File: config.mk
export PLATFORM = asap7
export DESIGN_NAME = mem_access_unit
export DESIGN_NICKNAME = d
export VERILOG_FILES = /design/src/rtl/mem_access_unit.sv
export SDC_FILE = /design/constraint.sdc
export NUM_CORES = 1
export LEC_CHECK = 0
export BUFFER_PORTS_ARGS = -buffer_cell BUFx4_ASAP7_75t_R
export CORE_MARGIN = 2.5
export CORE_UTILIZATION = 39
export CORNER = BC
export DETAILED_ROUTE_END_ITERATION = 10
export HOLD_SLACK_MARGIN = 15.0
export PLACE_DENSITY_LB_ADDON = 0.25
export SLEW_MARGIN = 0
export SYNTH_ARGS = -nofsm -noshare
export SYNTH_HDL_FRONTEND = slang
export SYNTH_SLANG_ARGS = --single-unit
export TNS_END_PERCENT = 5
File: constraint.sdc
# times in ps, capacitances in fF
create_clock -name clk -period 470 [get_ports clk]
set_input_delay 70.5 -clock clk [delete_from_list [all_inputs] [get_ports clk]]
set_output_delay 70.5 -clock clk [all_outputs]
set_load 3 [all_outputs]
File: src/rtl/mem_access_unit.sv
// Load/store initiator between the core and a word-only data memory.
// Sub-word stores are read-modify-write; misaligned, out-of-range and illegal requests are rejected.
module mem_access_unit #(
  parameter int WORDS = 64
) (
  input  logic        clk,
  input  logic        rst_n,
  input  logic        req_valid,
  output logic        req_ready,
  input  logic        req_we,
  input  logic [2:0]  req_size,
  input  logic [31:0] req_addr,
  input  logic [31:0] req_wdata,
  output logic        resp_valid,
  input  logic        resp_ready,
  output logic [31:0] resp_rdata,
  output logic        resp_err,
  output logic [31:0] mem_address,
  output logic [31:0] mem_write_data,
  output logic        mem_write_enable,
  input  logic [31:0] mem_read_data,
  output logic [1:0]  dbg_state
);

  // Handshakes: a transfer happens on a rising clk edge where valid and ready are both high;
  // valid-side payload is held stable until that edge.

  typedef enum logic [1:0] {IDLE, RD, WR, RESP} state_t;

  state_t      state_q, state_d;
  logic        we_q;
  logic [2:0]  size_q;
  logic [31:0] addr_q;
  logic [31:0] wdata_q;
  logic [31:0] buf_q;
  logic [31:0] rdata_q;
  logic        err_q;

  logic        req_hs;
  logic        req_bad;
  logic        size_legal;
  logic [31:0] rd_shifted;
  logic [31:0] ld_data;
  logic [31:0] merged;

  assign req_ready  = (state_q == IDLE);
  assign req_hs     = req_valid & req_ready;
  assign resp_valid = (state_q == RESP);
  assign resp_rdata = rdata_q;
  assign resp_err   = err_q;
  assign dbg_state  = state_q;

  always_comb begin
    size_legal = 1'b0;
    case (req_size)
      3'b000, 3'b001, 3'b010, 3'b100, 3'b101: size_legal = 1'b1;
      default:                                size_legal = 1'b0;
    endcase
  end

  assign req_bad = !size_legal
                || (req_we && req_size[2])
                || ((req_size[1:0] == 2'b10) && (req_addr[1:0] != 2'b00))
                || ((req_size[1:0] == 2'b01) && req_addr[0])
                || (req_addr[31:2] >= 30'(WORDS));

  // Half accesses are 2-byte aligned, so the byte-lane shift also selects the right half.
  assign rd_shifted = mem_read_data >> {addr_q[1:0], 3'b000};

  always_comb begin
    ld_data = rd_shifted;
    case (size_q)
      3'b000:  ld_data = {{24{rd_shifted[7]}}, rd_shifted[7:0]};
      3'b001:  ld_data = {{16{rd_shifted[15]}}, rd_shifted[15:0]};
      3'b100:  ld_data = {24'd0, rd_shifted[7:0]};
      3'b101:  ld_data = {16'd0, rd_shifted[15:0]};
      default: ld_data = rd_shifted;
    endcase
  end

  always_comb begin
    merged = buf_q;
    case (size_q[1:0])
      2'b00:   merged[{addr_q[1:0], 3'b000} +: 8]  = wdata_q[7:0];
      2'b01:   merged[{addr_q[1], 4'b0000} +: 16] = wdata_q[15:0];
      default: merged = wdata_q;
    endcase
  end

  always_comb begin
    state_d          = state_q;
    mem_address      = 32'd0;
    mem_write_data   = 32'd0;
    mem_write_enable = 1'b0;
    case (state_q)
      IDLE: begin
        if (req_hs) begin
          if (req_bad)                              state_d = RESP;
          else if (req_we && req_size[1:0] == 2'b10) state_d = WR;
          else                                      state_d = RD;
        end
      end
      RD: begin
        mem_address = {addr_q[31:2], 2'b00};
        state_d     = we_q ? WR : RESP;
      end
      WR: begin
        mem_address      = {addr_q[31:2], 2'b00};
        mem_write_data   = merged;
        mem_write_enable = 1'b1;
        state_d          = RESP;
      end
      RESP: begin
        if (resp_ready) state_d = IDLE;
      end
      default: state_d = IDLE;
    endcase
  end

  always_ff @(posedge clk) begin
    if (!rst_n) begin
      state_q <= IDLE;
      we_q    <= 1'b0;
      size_q  <= 3'd0;
      addr_q  <= 32'd0;
      wdata_q <= 32'd0;
      buf_q   <= 32'd0;
      rdata_q <= 32'd0;
      err_q   <= 1'b0;
    end else begin
      state_q <= state_d;
      if (req_hs) begin
        we_q    <= req_we;
        size_q  <= req_size;
        addr_q  <= req_addr;
        wdata_q <= req_wdata;
        rdata_q <= 32'd0;
        err_q   <= req_bad;
      end
      if (state_q == RD) begin
        buf_q <= mem_read_data;
        if (!we_q) rdata_q <= ld_data;
      end
    end
  end

endmodule

==> summary.md, run 1 <==
| Metric | Value |
|---|---|
| Outcome | `completed` |
| Largest family of logic cells by synthesized area | `compound AO/OA/AOI/OAI gates` |
| Vias | `8652` |
| Area share of fa/ha/maj cells after synthesis | `0` |
| Worst Clk Skew | `3.106 ps` |
| Async SR Flop Fraction | `0` |
| Wire per inst | `2.831 um` |
| Clock tree buffer depth | `2` |
| IO buf count | `203` |
| CTS Sinks | `135` |
| Global-route wire length before repair | `4.622 mm` |
| Slew Limit Headroom | `0.2817` |
| GRT Util Overall | `0.08116` |
| CP Class | `flip-flop to output port` |
| Setup_tns | `0 ps` |
| Comb pwr share | `0.300` |
| Crit share post-route | `0.8578` |
| Chip Height | `21.45 um` |
| Synth Cell Area | `105.6 um^2` |
| Maximum vdd drop | `3392 uV` |
| WP data required | `400 ps` |
| Grt total ovfl | `0` |
| Compound-Gate Fraction of Synth Area | `0.3166` |
| CP Capture Type | `output port` |
| Placeable Area | `265.9 um^2` |
| Syn_area_per_cell | `0.1231 um^2` |
| P&R area growth vs syn | `23.02%` |
| Initial drt markers | `289` |
| Part of the power in registers | `0.375` |
| Worst-path clk slew | `14 ps` |
| Switching share of power | `0.3021` |
| HP Class | `input port to flip-flop` |
| Commonest non-fill, non-tap cell in the layout | `BUFx4` |
| Number of diodes | `0` |
| Most frequent cells in the layout | `BUFx4, OA211x2, DFFHQNx1, NAND2x1, INVx1` |
| Final Max Tran Viols | `0` |
| Placed Area | `124.5 um^2` |
| Pin count of the biggest net entering global routing | `136` |
| YS warnings | `1` |
| Max-cap viol count | `0` |
| RSZ-0062 raised after global routing | `no` |
| # setup viols final | `0` |
| Hold_buf cts | `0` |
| Post-Synthesis Cells | `858` |
| Layout fillers | `1381` |
| P_sw | `443.0 uW` |
| Setup bufs post-CTS | `0` |
| Least-Margin Pin Slew | `229.9 ps` |
| Clock Power Share | `0.325` |
| Rows | `60` |
| XOR/XNOR Fraction of Synth Area | `0` |
| Hpwl dp | `2.439 mm` |
| CTS Root Cell | `BUFx4` |
| Worst skew pair latency | `61 ps` |
| Count of cell types in the netlist | `29` |
| Post-DRT Antenna Nets | `0` |
| Crit path time final | `403.2 ps` |
| Vias/cell | `7.583` |
| CTS resizes | `0` |
| CTS tree | `built` |
| Internal | `1024 uW` |
| PwrDens | `11290 mW/mm^2` |
| Simple-Gate Fraction of Synth Area | `0.2178` |
| Placer congestion estimate | `0.5783` |
| Pleak | `0.08652 uW` |
| Die Area | `460.3 um^2` |
| Proportion of layout cells with a drive suffix above 1 | `0.4946` |
| Die X | `21.45 um` |
| Vias in the first global route | `7470` |
| Final Hold Fails | `0` |
| DR pass1 iterations | `4` |
| Residual DRC count | `0` |
| H-tree depth | `4` |
| Top_reg_cell synth | `DFFHQNx1` |
| Area occupied by multi-input gates | `56.48 um^2` |
| Nets | `1113` |
| WL final | `3.230 mm` |
| Finished Cell Area | `129.9 um^2` |
| Crit path launch type | `flip-flop` |
| CP max FO | `25` |
| Seq/Total Area, Yosys | `0.3728` |
| Total CTS buffers | `17` |
| Seq cells post-synth | `135` |
| FF+latch area | `39.37 um^2` |
| FMAX | `2480 MHz` |
| Critical path arrival | `333 ps` |
| Ports | `206` |
| Starting density of the core | `0.3970` |
==> registers in the layout, summed over array words and instances (netlist names) <==
signal      cells
addr_q         32
buf_q          32
dbg_state       2
we_q            1
wdata_q        32
size_q          3
resp_rdata     32
resp_err        1
==> metrics by stage <==
stage	cells	hold WS [ps]	setup slack, ps	util	total power, uW
after global placement	1110	51.39	142.2	0.4683	1001
final	1141	32.33	66.82	0.4884	1467
after global routing	1141	28.71	53.04	0.4884	1506
after CTS	1141	30.98	70.23	0.4884	1470
after detailed placement	1110	51.62	137.4	0.4683	1001
after floorplan	859	49.93	214.3	-	888.1
==> cells by family (layout without fill, tap and decap cells) <==
| logic type | after synthesis | count (layout) |
|---|---|---|
| other | 1 | 2 |
| and+or+nand+nor | 259 | 259 |
| DFF | 135 | 135 |
| AOI/OAI and AO/OA | 298 | 298 |
| buffers and inverters | 165 | 327 |
==> layout make-up <==
| cell class | instances | area share |
|---|---|---|
| inverters | 88 | 0.02986 |
| flip-flops and latches | 135 | 0.3031 |
| clock buffers | 24 | 0.03614 |
| well taps | 120 | 0.02694 |
| clock inverters | 7 | 0.005163 |
| tie cells | 2 | 0.0006735 |
| repair buffers | 208 | 0.1633 |
| multi-input cells | 557 | 0.4348 |
==> worst max-delay path, stage by stage, from the launching register on <==
cell	delay, ps
DFFHQNx1	76
INVx2	22
NAND2x2	30
INVx1	59
OA211x2	55
BUFx4	22
==> cell usage after synthesis (all sizes together) (5+ instances only) <==
cell,number,area [um^2]
AO21,69,6.036
AO22,9,1.181
DFFHQN,135,39.37
AND3,15,1.312
NAND2,123,10.82
INV,88,3.878
BUF,77,5.876
OR2,28,2.449
NOR2,41,3.587
OAI22,8,1.166
OR4,6,0.6124
AND2,35,3.062
OA21,27,2.756
OR3,5,0.4520
OA222,8,1.400
AO32,12,1.400
OA211,160,18.66
==> per-layer routing <==
metal  routed length (um)  track usage  up-vias
M7                      0            0        -
M6                      0            0        0
M5                    188      0.03056        6
M4                    504      0.05290      127
M3                   1311       0.1328      633
M2                   1225       0.1867     4590
M1                      -            -     3296
==> power groups by stage <==
stage               logic, uW  registers, uW  clock network, uW
finish                    439            550                477
global route              459            552                494
global placement          438            563                  0
detailed placement        438            563                  0
CTS                       440            550                479
floorplan                 336            552                  0
==> path summary, 6_finish.rpt <==
check / cells after the start / from / slack [ps] / end
min reg2reg: 2 / wdata_q[29] / 52 / wdata_q[29]
max reg2reg: 4 / dbg_state[0] / 188 / resp_rdata[2]
max: 5 / dbg_state[1] / 67 / mem_write_data[7]
min: 2 / req_wdata[14] / 32 / wdata_q[14]
Power figures use the tool's default switching activity.
==> inputs of run 2 (changes only) <==
Clock period 470 ps to 390 ps, I/O delays scaled along.
==> run 2 against run 1 <==
  * Clock power rose by 52%
  * First-iteration DRC count fell by 32%
  * Final area rose by 1.7%
  * Hold slack got worse by 12 ps
  * Global-route usage rose by 0.087 points
  * Sequential power rose by 20%
  * Worst setup slack got worse by 45 ps
  * Count of clock-buffer cells in the layout rose by 2
  * Register-to-register slack got worse by 81 ps
  * Power rose by 31%
==> summary.md, run 2 (synthesis results as in run 1) <==
| Metric | Value |
|---|---|
| CTS Sinks | `135 (unchanged)` |
| Rows | `60 (unchanged)` |
| CP Class | `flip-flop to output port` |
| CTS Root Cell | `BUFx4` |
| Hold_buf cts | `0 (unchanged)` |
| WP data required | `332 ps (-68 ps)` |
| Worst skew pair latency | `62 ps (about the same)` |
| R2r endpoint | `resp_rdata[2]` |
| Total CTS buffers | `17 (unchanged)` |
| RR Startpoint | `dbg_state[0]` |
| Max-cap viol count | `0 (unchanged)` |
| CTS tree | `built` |
| Dpl cells | `1114 (+0.36%)` |
| Wire per inst | `2.852 um (+0.74%)` |
| Outcome | `completed` |
| Least-Margin Pin Slew | `268.9 ps (+39.08 ps)` |
| Pleak | `0.08869 uW (+2.5%)` |
| Crit share post-route | `0.9441` |
| GRT Util Overall | `0.08203 (+0.0008712)` |
| Worst Clk Skew | `3.398 ps (+0.2920 ps)` |
| Global-route wire length before repair | `4.683 mm (+1.3%)` |
| DP Worst Slack | `91.88 ps (-45.51 ps)` |
| Placer congestion estimate | `0.5920 (+2.4%)` |
| CTS resizes | `0 (unchanged)` |
| Initial drt markers | `197 (-32%)` |
| # setup viols final | `0 (unchanged)` |
| Vias in the first global route | `7678 (+2.8%)` |
| Hold_sp | `req_wdata[6]` |
| Slew Limit Headroom | `0.1596 (-0.1221)` |
| Nets | `1117 (+0.36%)` |
| Critical path arrival | `310 ps (-23 ps)` |
| Ports | `206 (unchanged)` |
| DR pass1 iterations | `4 (unchanged)` |
| Final cell count without fillers | `1146 (+0.44%)` |
| Cells on worst reg2reg path | `4 (unchanged)` |
| Most frequent cells in the layout | `BUFx4, OA211x2, DFFHQNx1, NAND2x1, INVx1` |
| Setup_tns | `0 ps (unchanged)` |
| Crit path time final | `368.2 ps` |
| Die X | `21.45 um (unchanged)` |
| Commonest non-fill, non-tap cell in the layout | `BUFx4` |
| CP Capture Type | `output port` |
| IO buf count | `203 (unchanged)` |
| Die Area | `460.3 um^2 (unchanged)` |
| WL final | `3.268 mm (+1.2%)` |
| P&R area growth vs syn | `25.09%` |
| Setup bufs post-CTS | `0 (unchanged)` |
| HP Class | `input port to flip-flop` |
| RSZ-0062 raised after global routing | `no` |
| Crit path from | `dbg_state[0]` |
| Layout fillers | `1415 (+2.5%)` |
| H-tree depth | `4 (unchanged)` |
| Residual DRC count | `0 (unchanged)` |
| Hold Slack | `20.17 ps (-12.17 ps)` |
| Hpwl dp | `2.471 mm (+1.3%)` |
| Final Hold Fails | `0 (unchanged)` |
| Proportion of layout cells with a drive suffix above 1 | `0.4971 (+0.002463)` |
| Placeable Area | `265.9 um^2 (unchanged)` |
| Pin count of the biggest net entering global routing | `136 (unchanged)` |
| Grt total ovfl | `0 (unchanged)` |
| Post-DRT Antenna Nets | `0 (unchanged)` |
| Fin worst setup slack | `21.81 ps (-45.01 ps)` |
| Vias | `8767 (+1.3%)` |
| Number of diodes | `0 (unchanged)` |
| Maximum vdd drop | `5509 uV (+62%)` |
| FF-to-FF setup slack | `107 ps (-81 ps)` |
| Worst-path clk slew | `13 ps (about the same)` |
| Crit path launch type | `flip-flop` |
| CP max FO | `30 (+20%)` |
| Final Max Tran Viols | `0 (unchanged)` |
| Starting density of the core | `0.3970 (unchanged)` |
| Vias/cell | `7.650 (+0.89%)` |
| Clock tree buffer depth | `2 (unchanged)` |
| Chip Height | `21.45 um (unchanged)` |
| PwrDens | `14550 mW/mm^2 (+29%)` |
| FMAX | `2716 MHz` |
| Total power | `1921 uW (+31%)` |
| Critical path destination | `mem_address[2]` |
| Worst Hold Depth | `2 (unchanged)` |
-- run 2: cell count changes in the layout (fill, tap and decap cells not counted), sizes merged --
cell / change
BUF: +6
CKINVDC: +1
INV: -2
-- run 2: worst min-delay path by stage --
stage	slack, ps	to
6_report	20	wdata_q[6]
3_3_place_gp	52	wdata_q[31]
2_1_floorplan	50	wdata_q[16]
4_1_cts	18	wdata_q[6]
3_5_place_dp	52	wdata_q[31]
5_1_grt	16	wdata_q[21]
-- run 2: layout make-up --
cell class / count / area (um^2) / share of cell area
tap: 120 / 3.499 / 0.02649
timing repair buffer: 212 / 21.56 / 0.1633
clock buffer: 26 / 6.371 / 0.04824
tie: 2 / 0.08748 / 0.0006623
multi-input combinational: 557 / 56.48 / 0.4276
inverter: 88 / 3.878 / 0.02936
clock inverter: 6 / 0.8311 / 0.006292
sequential: 135 / 39.37 / 0.2980
-- run 2: critical path, cell delays in order (launching register included) --
cell	delay, ps
DFFHQNx1	63
INVx1	43
NAND2x1	21
AND2x2	58
NOR2x1	17
BUFx4	25
-- run 2: metal layers --
layer / vias up / track usage / wire length [um]
M3: 610 / 0.1391 / 1353
M4: 122 / 0.04456 / 461
M7: - / 0 / 0
M1: 3305 / - / -
M5: 4 / 0.03125 / 184
M6: 0 / 0 / 0
M2: 4726 / 0.1907 / 1269
-- run 2: where the power goes --
part / total, uW / switching (uW) / internal, uW
Clock: 727 / 245 / 482
Combinational: 533 / 254 / 279
Sequential: 661 / 49.7 / 612
Total: 1920 / 548 / 1370
-- run 2: stage by stage --
step	util	area [um^2]
after floorplan	-	105.6
after global placement	0.4696	124.9
after detailed placement	0.4696	124.9
after CTS	0.4967	132.1
after global routing	0.4967	132.1
final	0.4967	132.1
==> inputs of run 3 (changes only) <==
Settings changed: CORE_UTILIZATION 39 to 55.
==> run 3 against run 2 <==
  * Die area is 23% lower
  * Sequential share of layout area up 0.43 points
  * Fmax up 0.45%
  * Largest power group is now registers
==> summary.md, run 3 (synthesis results as in run 1) <==
| Metric | Value |
|---|---|
| GR Util M4 | `0.05309 (+0.008528)` |
| Ports | `206 (unchanged)` |
| Wire per inst | `2.655 um (-6.9%)` |
| CTS Root Cell | `BUFx4` |
| Worst Clk Skew | `3.819 ps (+0.4214 ps)` |
| Crit path time final | `366.5 ps (-1.642 ps)` |
| P&R area growth vs syn | `23.32%` |
| Crit share post-route | `0.9399 (-0.004210)` |
| Hold_buf cts | `0 (unchanged)` |
| Placeable Area | `185.9 um^2 (-30%)` |
| GR Layer Usage M3 | `0.1670 (+0.02795)` |
| Grt total ovfl | `0 (unchanged)` |
| # setup viols final | `0 (unchanged)` |
| Commonest non-fill, non-tap cell in the layout | `BUFx4` |
| Grt M2 use | `0.2198 (+0.02909)` |
| Vias/cell | `7.816 (+2.2%)` |
| Worst Hold Depth | `2 (unchanged)` |
| RR Startpoint | `dbg_state[0]` |
| Sink of the worst hold path | `wdata_q[15]` |
| Slew Limit Headroom | `0.3196 (+0.1600)` |
| Pleak | `0.08756 uW (-1.3%)` |
| Dpl cells | `1091 (-2.1%)` |
| Die Area | `355.5 um^2 (-23%)` |
| Cells on worst reg2reg path | `4 (unchanged)` |
| Pin count of the biggest net entering global routing | `136 (unchanged)` |
| R2r endpoint | `resp_rdata[6]` |
| CP Class | `flip-flop to output port` |
| Nets | `1114 (-0.27%)` |
| Final Max Tran Viols | `0 (unchanged)` |
| CTS Sinks | `135 (unchanged)` |
| IO buf count | `203 (unchanged)` |
| Post-DRT Antenna Nets | `0 (unchanged)` |
| Least-Margin Pin Slew | `217.7 ps (-51.20 ps)` |
| Placer congestion estimate | `0.6009 (+1.5%)` |
| Global-route wire length before repair | `4.416 mm (-5.7%)` |
| WL final | `2.979 mm (-8.8%)` |
| Starting density of the core | `0.5680 (+0.1710)` |
| HP Class | `input port to flip-flop` |
| Final cell count without fillers | `1122 (-2.1%)` |
| Vias | `8769 (+0.023%)` |
| Most frequent cells in the layout | `BUFx4, OA211x2, DFFHQNx1, NAND2x1, INVx1` |
| DR pass1 iterations | `4 (unchanged)` |
| H-tree depth | `4 (unchanged)` |
| Chip Height | `18.86 um (-12%)` |
| Maximum vdd drop | `4106 uV (-25%)` |
| Setup_tns | `0 ps (unchanged)` |
| Residual DRC count | `0 (unchanged)` |
| Clock tree buffer depth | `2 (unchanged)` |
| Crit path launch type | `flip-flop` |
| Proportion of layout cells with a drive suffix above 1 | `0.4951 (-0.001968)` |
| PwrDens | `14110 mW/mm^2 (-3.0%)` |
| CTS tree | `built` |
| CP max FO | `30 (unchanged)` |
| Worst-path clk slew | `12 ps (about the same)` |
| Critical path arrival | `308 ps (-2 ps)` |
| Number of diodes | `0 (unchanged)` |
| Hpwl dp | `2.250 mm (-8.9%)` |
| RSZ-0062 raised after global routing | `no` |
| Total CTS buffers | `17 (unchanged)` |
| Die X | `18.86 um (-12%)` |
| FMAX | `2728 MHz (+0.45%)` |
| Worst skew pair latency | `62 ps (about the same)` |
| FF-to-FF setup slack | `110 ps (+3 ps)` |
| Outcome | `completed` |
| Rows | `50 (-17%)` |
| Max-cap viol count | `0 (unchanged)` |
| WP data required | `332 ps (about the same)` |
| CTS resizes | `0 (unchanged)` |
| GRT busiest layer | `M2` |
| Hold_sp | `req_wdata[15]` |
| Initial drt markers | `310 (+57%)` |
| CP Capture Type | `output port` |
| Layout fillers | `1025 (-28%)` |
| Vias in the first global route | `7588 (-1.2%)` |
| Setup bufs post-CTS | `0 (unchanged)` |
| Final Hold Fails | `0 (unchanged)` |
| GRT Util Overall | `0.09734 (+0.01531)` |
-- run 3: changes by cell type in the layout (fill, tap and decap cells not counted) --
cell / previous run / this run
INVx6: 2 / 0
BUFx3: 8 / 4
INVx5: 2 / 0
BUFx4f: 0 / 1
INVx3: 1 / 2
BUFx12: 1 / 6
CKINVDCx5p33: 1 / 0
BUFx6f: 1 / 2
BUFx24: 6 / 2
BUFx2: 2 / 3
-- run 3: how the worst max path moves through the flow --
stage | from | endpoint | depth (start not counted)
after CTS | dbg_state[0] | mem_address[18] | 5
after global routing | dbg_state[0] | mem_address[18] | 5
after floorplan | addr_q[1] | mem_write_data[6] | 8
after global placement | dbg_state[1] | mem_write_data[3] | 6
final | dbg_state[0] | mem_address[26] | 5
after detailed placement | dbg_state[0] | mem_address[18] | 5
-- run 3: power breakdown --
part           total (uW)  internal [uW]  switching [uW]  leakage, uW
registers             662            612            49.8       0.0219
logic                 531            278             252       0.0598
clock network         644            431             213      0.00581
total                1840           1320             516       0.0876
-- run 3: worst max-delay path: stages (launching register included) --
cell	delay, ps
DFFHQNx1	63
INVx1	43
NAND2x1	21
AND2x2	57
NOR2x1	16
BUFx4	25
-- run 3: final cells by class --
class / instances / area [um^2] / area share
Clock buffer: 29 / 5.978 / 0.04591
Clock inverter: 2 / 0.1458 / 0.001120
Inverter: 88 / 3.878 / 0.02978
Multi-Input combinational cell: 557 / 56.48 / 0.4338
Sequential cell: 135 / 39.37 / 0.3023
Tap cell: 100 / 2.916 / 0.02239
Tie cell: 2 / 0.08748 / 0.0006718
Timing Repair Buffer: 209 / 21.36 / 0.1640
-- run 3: through the flow --
stage / util / area, um^2 / total power [uW] / worst slack, ps / hold WS (ps)
final: 0.7005 / 130.2 / 1837 / 23.45 / 21.43
after floorplan: - / 105.6 / 1070 / 146.3 / 49.93
after global placement: 0.6675 / 124.1 / 1200 / 98.40 / 51.19
after global routing: 0.7005 / 130.2 / 1878 / 11.51 / 18.58
after detailed placement: 0.6675 / 124.1 / 1201 / 91.88 / 51.29
after CTS: 0.7005 / 130.2 / 1837 / 25.31 / 19.93
-- run 3: per-layer routing --
metal / vias up / wire, um
M7: - / 0
M3: 721 / 1248
M5: 4 / 186
M2: 4615 / 1082
M1: 3298 / -
M6: 2 / 0
M4: 129 / 461
